**src/rtl/piso_encoder_pkg.sv**
```systemverilog
// Shared definitions for the PISO transmitter and its SIPO peer.
package piso_encoder_pkg;

  localparam int DATA_WIDTH_DEF = 8;
  localparam int GAP_CYCLES_DEF = 1;

  // Bit order on the wire; the SIPO receiver assumes the same convention.
  localparam bit LSB_FIRST = 1'b1;

  typedef enum logic [1:0] {
    ST_IDLE  = 2'd0,
    ST_SHIFT = 2'd1,
    ST_GAP   = 2'd2
  } state_e;

  // Counter width for a mod-n counter (at least one bit).
  function automatic int cnt_w(input int n);
    return (n <= 2) ? 1 : $clog2(n);
  endfunction

endpackage

```
**src/rtl/piso_encoder_frame_counter.sv**
```systemverilog
// Mod-N up-counter with synchronous active-low clear, enable and terminal count.
module frame_counter
  import piso_encoder_pkg::*;
#(
  parameter int N = 8
) (
  input  logic clk_i,
  input  logic clr_n_i,
  input  logic en_i,
  output logic tc_o
);

  localparam int W = cnt_w(N);

  logic [W-1:0] cnt_q;

  assign tc_o = (cnt_q == W'(N - 1));

  // Count on enable and wrap to zero after the terminal value.
  always_ff @(posedge clk_i) begin
    if (!clr_n_i)  cnt_q <= '0;
    else if (en_i) cnt_q <= tc_o ? '0 : cnt_q + W'(1);
  end

endmodule

```
**src/rtl/piso_encoder.sv**
```systemverilog
// Parallel-in/serial-out transmitter: skid buffer, shift FSM, idle gap.
module piso_encoder
  import piso_encoder_pkg::*;
#(
  parameter int DATA_WIDTH = DATA_WIDTH_DEF,
  parameter int GAP_CYCLES = GAP_CYCLES_DEF
) (
  input  logic                  clock,
  input  logic                  resetN,
  input  logic [DATA_WIDTH-1:0] dataIn,
  input  logic                  dataValid,
  output logic                  dataReady,
  output logic                  serialOut,
  output logic                  frameStart,
  output logic                  busy
);

  // The gap counter still needs a legal modulus when no gap is configured.
  localparam int GAP_N = (GAP_CYCLES < 1) ? 1 : GAP_CYCLES;

  state_e                state_q;
  logic [DATA_WIDTH-1:0] shift_q;
  logic [DATA_WIDTH-1:0] hold_q;
  logic                  hold_full_q;
  logic                  serial_q;
  logic                  frame_start_q;

  logic                  accept;
  logic                  reload;
  logic                  bit_tc;
  logic                  gap_tc;
  logic                  first_bit;
  logic                  next_bit;
  logic [DATA_WIDTH-1:0] shift_d;

  assign dataReady  = resetN && !hold_full_q;
  assign accept     = dataValid && dataReady;
  assign busy       = (state_q != ST_IDLE) || hold_full_q;
  assign serialOut  = serial_q;
  assign frameStart = frame_start_q;

  // Bit-order dependent taps: the bit that goes out first, and the one after the current.
  assign first_bit = LSB_FIRST ? hold_q[0]  : hold_q[DATA_WIDTH-1];
  assign next_bit  = LSB_FIRST ? shift_q[1] : shift_q[DATA_WIDTH-2];
  assign shift_d   = LSB_FIRST ? (shift_q >> 1) : (shift_q << 1);

  // Both counters wrap on their own terminal count, so reset is the only clear needed.
  frame_counter #(.N(DATA_WIDTH)) u_bit_cnt (
    .clk_i   (clock),
    .clr_n_i (resetN),
    .en_i    (state_q == ST_SHIFT),
    .tc_o    (bit_tc)
  );

  frame_counter #(.N(GAP_N)) u_gap_cnt (
    .clk_i   (clock),
    .clr_n_i (resetN),
    .en_i    (state_q == ST_GAP),
    .tc_o    (gap_tc)
  );

  // A frame may start from IDLE, straight after the last bit when there is no gap, or at gap end.
  always_comb begin
    reload = 1'b0;
    case (state_q)
      ST_IDLE:  reload = hold_full_q;
      ST_SHIFT: reload = bit_tc && (GAP_CYCLES == 0) && hold_full_q;
      ST_GAP:   reload = gap_tc && hold_full_q;
      default:  reload = 1'b0;
    endcase
  end

  // Transmit FSM with holding buffer and registered serial outputs.
  always_ff @(posedge clock) begin
    if (!resetN) begin
      state_q       <= ST_IDLE;
      shift_q       <= '0;
      hold_q        <= '0;
      hold_full_q   <= 1'b0;
      serial_q      <= 1'b0;
      frame_start_q <= 1'b0;
    end else begin
      if (accept) hold_q <= dataIn;
      // Accept wins over reload so a byte arriving on a reload edge is kept.
      if (accept)      hold_full_q <= 1'b1;
      else if (reload) hold_full_q <= 1'b0;

      frame_start_q <= 1'b0;
      if (reload) begin
        state_q       <= ST_SHIFT;
        shift_q       <= hold_q;
        serial_q      <= first_bit;
        frame_start_q <= 1'b1;
      end else begin
        case (state_q)
          ST_SHIFT: begin
            if (bit_tc) begin
              state_q  <= (GAP_CYCLES == 0) ? ST_IDLE : ST_GAP;
              serial_q <= 1'b0;
            end else begin
              shift_q  <= shift_d;
              serial_q <= next_bit;
            end
          end
          ST_GAP: begin
            if (gap_tc) state_q <= ST_IDLE;
            serial_q <= 1'b0;
          end
          default: begin
            state_q  <= ST_IDLE;
            serial_q <= 1'b0;
          end
        endcase
      end
    end
  end

endmodule

```
**config.mk**
```make
export PLATFORM = asap7
export DESIGN_NAME = piso_encoder
export DESIGN_NICKNAME = d
export VERILOG_FILES = /design/src/rtl/piso_encoder_pkg.sv /design/src/rtl/piso_encoder_frame_counter.sv /design/src/rtl/piso_encoder.sv
export SDC_FILE = /design/constraint.sdc
export NUM_CORES = 1
export LEC_CHECK = 0
export ABC_AREA = 0
export BUFFER_PORTS_ARGS = -buffer_cell BUFx2_ASAP7_75t_R
export CAP_MARGIN = 30
export CORE_ASPECT_RATIO = 0.8
export CORE_UTILIZATION = 59
export CORNER = WC
export CTS_BUF_LIST = BUFx4_ASAP7_75t_R BUFx8_ASAP7_75t_R
export DETAILED_ROUTE_END_ITERATION = 8
export HOLD_SLACK_MARGIN = 10.0
export PLACE_DENSITY = 0.93
export SYNTH_ARGS = -nofsm -noshare
export SYNTH_HDL_FRONTEND = slang
export SYNTH_SLANG_ARGS = --single-unit
```
**constraint.sdc**
```tcl
# times in ps, capacitances in fF
create_clock -name clock -period 550 [get_ports clock]
set_clock_uncertainty 5 [all_clocks]
set_input_delay 27.5 -clock clock [delete_from_list [all_inputs] [get_ports clock]]
set_output_delay 27.5 -clock clock [all_outputs]
set_load 5 [all_outputs]
```
Word level (Yosys, flattened, before mapping)

Cells that the tools add are included.

Register bits after elaboration: 25
Latch bits: 0
Memory bits (writable): 0
Memory bits (read-only): 0
Word-level logic and storage cells: 50
Memories: 0

Add/subtract/negate cells: 2
Multiply operators: 0
Div/mod/pow operators: 0
Magnitude comparators: 0
Eq/ne operators: 8
Shift operators: 0
Muxes and demuxes: 16
Bitwise operators: 2
Reduce and logical (&&, ||, !) cells: 13

Operator list:

| operator            | count |
|---|---|
| $mux 8              | 3 |
| $mux 1              | 8 |
| $ne 2x2->1 const B  | 3 |
| $ne 3x3->1 const B  | 2 |
| $reduce_and 2->1    | 3 |
| $reduce_bool 2->1   | 3 |
| $mux 2              | 2 |
| $pmux 2 s2          | 1 |
| $add 3x1->3 const B | 1 |
| $eq 3x3->1 const B  | 1 |
| $logic_and 1x1->1   | 3 |
| $mux 3              | 1 |
| $eq 2x1->1 const B  | 1 |
| $eq 2x2->1 const B  | 1 |
| $logic_not 2->1     | 1 |
| $not 1->1           | 2 |
| $pmux 1 s2          | 1 |
| $reduce_or 2->1     | 1 |
| $add 1x1->1 const B | 1 |
| $logic_not 1->1     | 1 |
| $logic_or 1x1->1    | 1 |

Longest topological paths before layout

Gate-level depths: netlist of the first run.

Depth after elaboration: 5
Mapped depth: 5
Depth with buffers taken out: 4

Cells and area by module

A second synthesis of the first run with hierarchy kept.

Cell total of the unflattened synthesis: 140
Area, all modules: 18.444 sq um

Modules (own cells, without submodules):

| module                     | instances | cells each | area each (sq um) |
|---|---|---|---|
| piso_encoder               | 1         | 123        | 16.242 |
| frame_counter at u_bit_cnt | 1         | 15         | 2.085 |
| frame_counter at u_gap_cnt | 1         | 2          | 0.117 |

Worst setup path before layout of the first run

No wires, ideal clock.

Path kind: register to register
Start point: register state_q[0]
End point: register state_q[1]
Arrival: 291.7 ps
Path slack: 225.3 ps
Stages on the path, launching flop included: 5
Path buffers: 1
Cells stage by stage: DFFHQNx1 > BUFx3 > OR3x1 > OR4x2 > INVx2

Longest elaborated chain between the ends: 3
Elaborated cells between the ends (all ways): 9
Those cells by class: eq/ne (4); mux (2); reduce/logical (3)

RTL lines:

| element                                                       | line                                   | text |
|---|---|---|
| start: declaration                                            | piso_encoder.sv:21                     | `state_e state_q;` |
| start signal: assignment                                      | piso_encoder.sv:98                     | `state_q <= (GAP_CYCLES == 0) ? ST_IDLE : ST_GAP;` |
| $eq 2x2->1, or another cell as far along                      | piso_encoder.sv:65, piso_encoder.sv:95 |  |
| $pmux 1 s2 or $ne 2x2->1 (tied branches)                      | --                                     |  |
| $reduce_or 2->1 (no line) or $reduce_and 2->1 (tied branches) | --                                     |  |

Parallel ways exist; a longest one is shown, timed or not.
A chain may end at the register's enable or synchronous reset.

Final worst setup path of the first run

Start point: register state_q[0]
End point: register shift_q[4]

Longest elaborated chain between the ends: 4
Elaborated cells between the ends (all ways): 8
Those cells by class: eq/ne (3); mux (2); reduce/logical (3)

RTL lines:

| element                                                   | line                | text |
|---|---|---|
| $eq 2x2->1 or $logic_not 2->1 (tied branches)             | piso_encoder.sv:65  | `case (state_q)` |
| $pmux 1 s2                                                | piso_encoder.sv:65  |  |
| $ne 2x2->1 (no line) or $reduce_bool 2->1 (tied branches) | --                  |  |
| $reduce_and 2->1 (no line)                                | --                  |  |
| end signal: assignment                                    | piso_encoder.sv:91  | `shift_q <= hold_q;` |
| end signal: assignment                                    | piso_encoder.sv:101 | `shift_q <= shift_d;` |
| end: declaration                                          | piso_encoder.sv:22  | `logic [DATA_WIDTH-1:0] shift_q;` |

Parallel ways exist; a longest one is shown, timed or not.

==> results_dict.tcl, run 1 <==
set metrics [dict create \
    outcome "completed" \
    h-tree-depth 1 \
    synth_area_um2 15.4 \
    worst_pin_slew_ps 168 \
    yosysSeqAreaShare_pct 43.6 \
    ys_ff_latch 23 \
    place.gp.congestion 0.494 \
    p_int_mw 0.0568 \
    num_rows 16 \
    route.detailed.drc 0 \
    cts_tree "built" \
    grt_pass1_vias 946 \
    synth_cells 110 \
    n_fill_cell 116 \
    die_h_um 6.56 \
    yosys_warnings 1 \
    drt-initial-drc-count 26 \
    coreArea_um2 24.5 \
    clockBufferDepth 2 \
    vias 1010 \
    cts_resized 0 \
    p_leak_nw 193 \
    p_clk_share_pct 25.4 \
    synth.distinct_cells 24 \
    clock-sinks 23 \
    final_period_minus_worst_setup_slack_ps 376 \
    path_delay_family "simple AND/OR/NAND/NOR gates" \
    cp_num_buf_inv 0 \
    critical_path.cell_chain "NOR3x1, OR4x2, NAND3x1" \
    final_nets 137 \
    slew_violations 0 \
    combPwrFrac_pct 16.6 \
    io_pins 15 \
    postRouteAntennaNets 0 \
    vdd_drop_max_mv 2.51 \
    clockRootBuffer "BUFx4" \
    crit_arrival_ps 427 \
    grt_pass1_wl_um 407 \
    cp_slowest_cell "DFFHQNx1" \
    wl_per_cell_um 1.48 \
    grt_overflow 0 \
    setup_tns_ps 0 \
    diodes 0 \
    pwr-share-seq_pct 58.0 \
    end_kind "register" \
    track_usage_pct 6.29 \
    dpl_cell_area_um2 16.3 \
    hold_violations 0 \
    cpPeakStageDelay_ps 151 \
    finalSetupViolCount 0 \
    clk_pin_slew_ps 38 \
    power.switching_mw 0.0204 \
    start_util_pct 62.7 \
    die_w_um 7.71 \
    first_pass_iters 2 \
    worstPathMaxFanout 15 \
    max_cap_viol_count 0 \
    clock_latency_ps 76 \
    areaGrowthSynthToFinish_pct 13.5 \
    switching_share_pct 26.3 \
    dp_hpwl_um 168 \
    slew-limit-headroom_pct 47.6 \
    period_share_pct 68.4 \
    die-area_um2 50.6 \
    wl_um 232 \
    drive_above_1_share_pct 49.6 \
    utilization_pct 71.2 \
    io_buffer_count 14 \
    p_per_area_nw_per_um2 4440 \
    syn_nets 121 \
    vias_per_cell 6.43 \
    grt_start_max_net_pins 19 \
    crit_path_start_kind "register" \
    crit_required_ps 601 \
    numCtsBuffers 3 \
    holdWs_ps 17.4 \
    crit_type "reg -> reg" \
    max_freq_mhz 2660 \
    hp-class "in -> reg" \
    rsz0062_at_grt "no" \
    synth.avg_cell_area_um2 0.140 \
    final_area_um2 17.4 \
]
cells in the mapped netlist:
cell / number / area, µm²
INVx2: 2 / 0.117
XOR2x2: 1 / 0.160
BUFx2: 11 / 0.802
NOR3x2: 1 / 0.292
AND3x1: 4 / 0.350
BUFx3: 2 / 0.175
DFFHQNx1: 23 / 6.71
OR2x2: 1 / 0.0875
OA21x2: 2 / 0.204
NAND2x1: 10 / 0.875
OR3x1: 7 / 0.612
NAND2x2: 1 / 0.146
NOR3x1: 1 / 0.160
OR4x2: 7 / 0.816
OR5x2: 5 / 0.656
NOR2x1: 1 / 0.0875
INVx1: 8 / 0.350
OA211x2: 10 / 1.17
AOI21x1: 1 / 0.117
NAND3x1: 5 / 0.802
AO32x1: 1 / 0.117
AND2x2: 4 / 0.350
OR4x1: 1 / 0.102
OAI21x1: 1 / 0.117
sequential cells by signal, indices dropped and copies added, names as in the netlist:
signal / flops
frameStart: 1
hold_full_q: 1
hold_q: 8
serialOut: 1
shift_q: 7
state_q: 2
u_bit_cnt.cnt_q: 3
layout by cell type (no fill, tap or decap), drive strengths merged:
cell type,count
OA21,2
NOR2,1
OR3,7
AND2,4
BUF,27
OR4,8
AND3,4
INV,11
OR2,1
AOI21,1
OA211,10
NAND2,11
AO32,1
NOR3,2
XOR2,1
DFFHQN,23
NAND3,5
OR5,5
OAI21,1
area by class of cell:
| cell class | count | area [µm²] | area share (%) |
|---|---|---|---|
| Sequential cell | 23 | 6.71 | 38.5 |
| Clock buffer | 3 | 0.306 | 1.76 |
| Inverter | 10 | 0.467 | 2.68 |
| Tap cell | 32 | 0.933 | 5.35 |
| Clock inverter | 1 | 0.0583 | 0.334 |
| Multi-Input combinational cell | 64 | 7.22 | 41.4 |
| Timing Repair Buffer | 24 | 1.75 | 10.0 |
timing repair:
item,4_1_cts,5_1_grt
hold endpoints to repair,16,0
setup buffers,0,0
hold buffers,10,0
worst reg2reg max path: cells and delay by family (launching register included):
family / cells / stage delay, ps
DFF: 1 / 151
and+or+nand+nor: 3 / 200
metal layers:
metal	GRT usage (%)	wire length (µm)
M2	12.6	83
M3	13.1	120
M4	3.13	22
M5	1.80	6
M6	0	0
M7	0	0
final timing paths:
| check | start | end | slack, ps | cells after the start |
|---|---|---|---|---|
| setup reg to reg | state_q[0] | shift_q[4] | 174 | 3 |
| hold / removal | dataIn[0] | hold_q[0] | 17 | 3 |
| hold reg to reg | shift_q[3] | shift_q[3] | 86 | 2 |
| setup / recovery | state_q[0] | shift_q[4] | 174 | 3 |
stage by stage:
| step | total power, mW | std cells | worst slack, ps |
|---|---|---|---|
| 2_1_floorplan | 0.0572 | 110 | 225 |
| 3_3_place_gp | 0.0579 | 143 | 192 |
| 3_5_place_dp | 0.0582 | 143 | 182 |
| 4_1_cts | 0.0774 | 157 | 178 |
| 5_1_grt | 0.0792 | 157 | 164 |
| 6_report | 0.0774 | 157 | 174 |
power by group through the flow:
stage	registers (mW)	logic, mW	clock network [mW]
floorplan	0.0458	0.0114	0
global placement	0.0463	0.0116	0
detailed placement	0.0464	0.0118	0
CTS	0.0449	0.0128	0.0197
global route	0.0450	0.0134	0.0207
finish	0.0449	0.0128	0.0197
kinds of logic (layout without fill, tap and decap cells):
kind of cell | Yosys count | after routing | share of synthesized area [%]
XOR/XNOR | 1 | 1 | 1.04
flip-flops | 23 | 23 | 43.6
AO/OA/AOI/OAI | 15 | 15 | 11.2
buffers and inverters | 23 | 38 | 9.39
AND/OR/NAND/NOR | 48 | 48 | 34.7
No activity file was read; power rests on OpenSTA's default activity.
==> run 2, diff against run 1 <==
- CORE_UTILIZATION: 59 -> 53
- PLACE_DENSITY: 0.93 -> 0.89
- clock period: 550 -> 327 ps (I/O delays scaled with it)
==> run 2 against run 1 <==
Clock-buffer cell count unchanged. Sequential power is 65% higher. Wire length rose by 9.5%. Utilization decreased by 2.5 points. Combinational power grew 110%. Cell area increased by 8.4%. Critical path type unchanged. Critical endpoint is now u_bit_cnt.cnt_q[2]. Largest cell class unchanged.
==> results_dict.tcl, run 2 (same netlist as run 1, synthesis figures left out) <==
set metrics [dict create \
    period_share_pct 99.3 \
    clock_latency_ps 78 \
    track_usage_pct 6.52 \
    slew-limit-headroom_pct 48.3 \
    layoutNonFillerInstCount 176 \
    finalSetupViolCount 0 \
    diodes 0 \
    clockRootBuffer "BUFx4" \
    final_cell_mix "BUFx2, DFFHQNx1, NAND2x1, OA211x2, INVx1" \
    place.gp.congestion 0.482 \
    rsz0062_at_grt "yes" \
    ff2ff_setup_slack_ps 2 \
    coreArea_um2 27.5 \
    dpl.cell_count 154 \
    slew_violations 0 \
    rr_startpoint "u_bit_cnt.cnt_q[0]" \
    start_util_pct 55.9 \
    crit_type "reg -> reg" \
    layout_commonest_cell "BUFx2" \
    crit_path_end "u_bit_cnt.cnt_q[2]" \
    postRouteAntennaNets 0 \
    worst_pin_slew_ps 165 \
    cp_slowest_cell "DFFHQNx1" \
    final_period_minus_worst_setup_slack_ps 325 \
    worst_r2r_path_depth 4 \
    largest_reg_flops 8 \
    grt_overflow 0 \
    drt-initial-drc-count 14 \
    die-area_um2 54.7 \
    r2r_end "u_bit_cnt.cnt_q[2]" \
    vias 1064 \
    wl_um 254 \
    outcome "completed" \
    final_area_um2 18.9 \
    drive_above_1_share_pct 55.6 \
    crit_path_start_kind "register" \
    largestRegisters "hold_q x8, shift_q x7, u_bit_cnt.cnt_q x3" \
    end_kind "register" \
    h-tree-depth 1 \
    critical_path.cell_chain "BUFx2, OR4x2, XOR2x2, AND2x2" \
    final_nets 154 \
    dpl_cell_area_um2 17.1 \
    crit_start "u_bit_cnt.cnt_q[0]" \
    die_h_um 6.82 \
    areaGrowthSynthToFinish_pct 23.0 \
    grt_use_m3_pct 12.8 \
    use_m2_pct 13.8 \
    cpPeakStageDelay_ps 104 \
    dp_hpwl_um 172 \
    clockBufferDepth 2 \
    io_buffer_count 14 \
    max_freq_mhz 3080 \
    numCtsBuffers 3 \
    clk_pin_slew_ps 39 \
    max_cap_viol_count 0 \
    die_w_um 8.02 \
    grt_start_max_net_pins 18 \
    io_pins 15 \
    hp-class "in -> reg" \
    grt.m4_usage_pct 3.70 \
    registers.top_by_ff_count "hold_q" \
    hold_violations 0 \
    num_rows 17 \
    crit_arrival_ps 382 \
    worstPathMaxFanout 3 \
    clock-sinks 23 \
    p_leak_nw 219 \
    wl_per_cell_um 1.44 \
    p_per_area_nw_per_um2 7190 \
    crit_required_ps 384 \
    vdd_drop_max_mv 1.86 \
    busiest_layer "M2" \
    route.detailed.drc 0 \
    utilization_pct 68.7 \
    vias_per_cell 6.05 \
    grt_pass1_wl_um 446 \
    grt_pass1_vias 1009 \
    first_pass_iters 2 \
    cts_tree "built" \
]
[run 2: cell types whose count changed in the layout (fill, tap and decap cells not counted)]
cell    change
BUFx2      +12
BUFx3       +4
BUFx6f      +1
INVx2       -1
INVx4       +1
[run 2: critical path, delay by kind of cell (launching register included)]
family / cells / cell delay (ps)
xor+xnor: 1 / 52
buf+inv: 1 / 49
flops: 1 / 104
simple gates: 2 / 99
[run 2: layout make-up]
class / count / area (µm²)
clock inverters: 1 / 0.0875
multi-input cells: 64 / 7.22
well taps: 34 / 0.991
flip-flops and latches: 23 / 6.71
repair buffers: 41 / 3.12
clock buffers: 3 / 0.306
inverters: 10 / 0.467
fillers: 116 / 8.62
[run 2: per-layer routing]
metal | vias up | wire length [µm]
M5 | 0 | 4
M4 | 5 | 25
M7 | - | 0
M1 | 445 | -
M3 | 55 | 120
M6 | 0 | 0
M2 | 559 | 104
[run 2: how the worst min path moves through the flow]
stage,start,to,slack (ps),cells past startpoint
after floorplan,resetN,u_bit_cnt.cnt_q[0],55,2
after global placement,dataIn[3],hold_q[3],67,2
after detailed placement,dataIn[1],hold_q[1],68,2
after CTS,resetN,u_bit_cnt.cnt_q[0],15,3
after global routing,resetN,u_bit_cnt.cnt_q[0],18,3
final,resetN,u_bit_cnt.cnt_q[0],16,3
[run 2: metrics by stage]
step,setup slack (ps),hold WS [ps],TNS (ps),total power [mW]
floorplan,2.33,54.7,0,0.0961
CTS,0.529,14.8,0,0.135
finish,2.43,16.5,0,0.136
detailed placement,0.108,67.6,0,0.0995
global route,-2.05,17.6,-7.68,0.139
global placement,6.33,67.1,0,0.0991
[run 2: what timing repair did]
item / 4_1_cts / 5_1_grt
hold buffers: 18 / 0
setup buffers: 0 / 0
pin swaps: 0 / 1
setup endpoints to repair: 1 / 7
endpoints found under the hold margin: 9 / 0
resized for setup: 1 / 3
[run 2: power breakdown]
part | leakage, nW | internal, mW | switching [mW]
Sequential | 61.7 | 0.0710 | 0.00278
Combinational | 151 | 0.0134 | 0.0129
Clock | 6.36 | 0.0143 | 0.0213
Total | 219 | 0.0987 | 0.0369
==> run 3, diff against run 2 <==
- CORE_UTILIZATION: 53 -> 42
- CTS_CLUSTER_SIZE: default -> 30
- PLACE_DENSITY: 0.89 -> 0.75
- SYNTH_HIERARCHICAL: default -> 1
- SYNTH_MINIMUM_KEEP_SIZE: default -> 0
==> run 3 against run 2 <==
Total power is 0.54% lower. Via count rose by 14%. The run now ends with negative setup slack unresolved. Synthesized cell count grew 26%. Clock-buffer cell count unchanged.
==> results_dict.tcl, run 3 <==
set metrics [dict create \
    preCtsSetupSlack_ps -24.9 \
    route.detailed.drc 0 \
    diodes 0 \
    holdPathStages 4 \
    clk_pin_slew_ps 38 \
    wl_m2_um 115 \
    dpl.cell_count 185 \
    wl_um 285 \
    setup_tns_ps -13.4 \
    areaGrowthSynthToFinish_pct 18.7 \
    vias_per_cell 5.68 \
    violations "negative setup slack" \
    cts_tree "built" \
    track_usage_pct 5.23 \
    hold_violations 0 \
    yosys_warnings 34 \
    coreArea_um2 41.6 \
    end_kind "register" \
    clock-sinks 23 \
    io_pins 15 \
    numCtsBuffers 3 \
    place.gp.congestion 0.477 \
    rsz0062_at_grt "yes" \
    finalSetupViolCount 5 \
    start_util_pct 44.1 \
    synth_cells 139 \
    drt-initial-drc-count 23 \
    worstPathMaxFanout 8 \
    n_fill_cell 206 \
    synth_area_um2 18.4 \
    outcome "complete, but fails checks" \
    clock_latency_ps 76 \
    registers.top_by_ff_count "hold_q" \
    max_freq_mhz 3020 \
    critical_path.cell_chain "OR3x1, INVx2, NOR2x1, AO21x2, AOI221x1, OA31x2" \
    drive_above_1_share_pct 52.0 \
    dp_hpwl_um 190 \
    die_h_um 7.91 \
    hp-class "in -> reg" \
    period_share_pct 101 \
    m4_length_um 18 \
    cp_slowest_cell "DFFHQNx1" \
    cpPeakStageDelay_ps 86 \
    final_nets 183 \
    die_w_um 9.39 \
    crit_required_ps 382 \
    p_leak_nw 259 \
    wl_per_cell_um 1.34 \
    worst_r2r_path_depth 6 \
    final_cell_mix "BUFx2, DFFHQNx1, INVx1" \
    vdd_drop_max_mv 1.83 \
    clockRootBuffer "BUFx4" \
    max_cap_viol_count 0 \
    postRouteAntennaNets 0 \
    synth.avg_cell_area_um2 0.132 \
    grt_start_max_net_pins 24 \
    first_pass_iters 2 \
    grt_pass1_vias 1189 \
    crit_arrival_ps 386 \
    worst_slack_ps -4.01 \
    grt_overflow 0 \
    crit_type "reg -> reg" \
    worst_pin_slew_ps 113 \
    p_per_area_nw_per_um2 6200 \
    die-area_um2 74.3 \
    num_rows 21 \
    syn_nets 150 \
    largestRegisters "hold_q x8, shift_q x7, u_bit_cnt/cnt_q x3" \
    crit_path_start_kind "register" \
    io_buffer_count 14 \
    slew_violations 0 \
    slew-limit-headroom_pct 64.7 \
    h-tree-depth 1 \
    largest_reg_flops 8 \
    wl_m3_um 146 \
    grt_pass1_wl_um 502 \
    clockBufferDepth 2 \
    layoutNonFillerInstCount 213 \
    vias 1209 \
    final_period_minus_worst_setup_slack_ps 331 \
    layout_commonest_cell "BUFx2" \
]
-- run 3: final cells by class --
class                      instances  area, µm²  share of cell area [%]
sequential                        23       6.71                    30.8
multi-input combinational         72       8.85                    40.6
tie                                1     0.0437                   0.201
inverter                          25       1.17                    5.35
clock inverter                     1     0.0583                   0.268
tap                               42       1.22                    5.62
clock buffer                       3      0.306                    1.40
timing repair buffer              46       3.44                    15.8
-- run 3: final timing paths --
check                     end               start  slack [ps]
hold / removal    hold_full_q           dataValid          25
hold reg to reg    shift_q[7]          shift_q[7]         108
setup / recovery   shift_q[2]  u_bit_cnt/cnt_q[0]          -4
setup reg to reg   shift_q[2]  u_bit_cnt/cnt_q[0]          -4
-- run 3: worst max-delay path, delay by kind of cell (launching register included) --
family / cells / cell delay (ps)
buffers and inverters: 1 / 17
AO/OA/AOI/OAI: 3 / 137
flip-flops: 1 / 86
AND/OR/NAND/NOR: 2 / 69
-- run 3: through the flow --
stage	utilization [%]	hold WS [ps]	area (µm²)	power, mW
after floorplan	-	16.5	18.4	0.0997
after global placement	46.8	67.2	19.5	0.0998
after detailed placement	46.8	67.5	19.5	0.100
after CTS	52.0	27.3	21.6	0.135
after global routing	52.3	29.2	21.8	0.140
final	52.3	25.3	21.8	0.135
-- run 3: routing by layer --
| metal | GRT usage (%) | vias to the layer above | share of wire (%) |
|---|---|---|---|
| M5 | 1.22 | 0 | 1.8 |
| M3 | 10.9 | 31 | 51 |
| M1 | - | 531 | - |
| M4 | 2.32 | 8 | 6.3 |
| M6 | 0 | 0 | 0 |
| M7 | 0 | - | 0 |
| M2 | 11.0 | 639 | 40 |
-- run 3: repair_timing --
item                                   4_1_cts  5_1_grt
hold buffers                                17        0
cloned                                       1        0
setup endpoints to repair                    9       10
setup buffers                                5        1
endpoints found under the hold margin       14        0
resized for setup                            4        3
pin swaps                                    6        5
-- run 3: where the power goes --
| group | switching [mW] | internal, mW | leakage [nW] |
|---|---|---|---|
| Clock | 0.0194 | 0.0137 | 5.66 |
| Combinational | 0.0145 | 0.0149 | 192 |
| Sequential | 0.00214 | 0.0703 | 61.4 |
| Total | 0.0360 | 0.0988 | 259 |
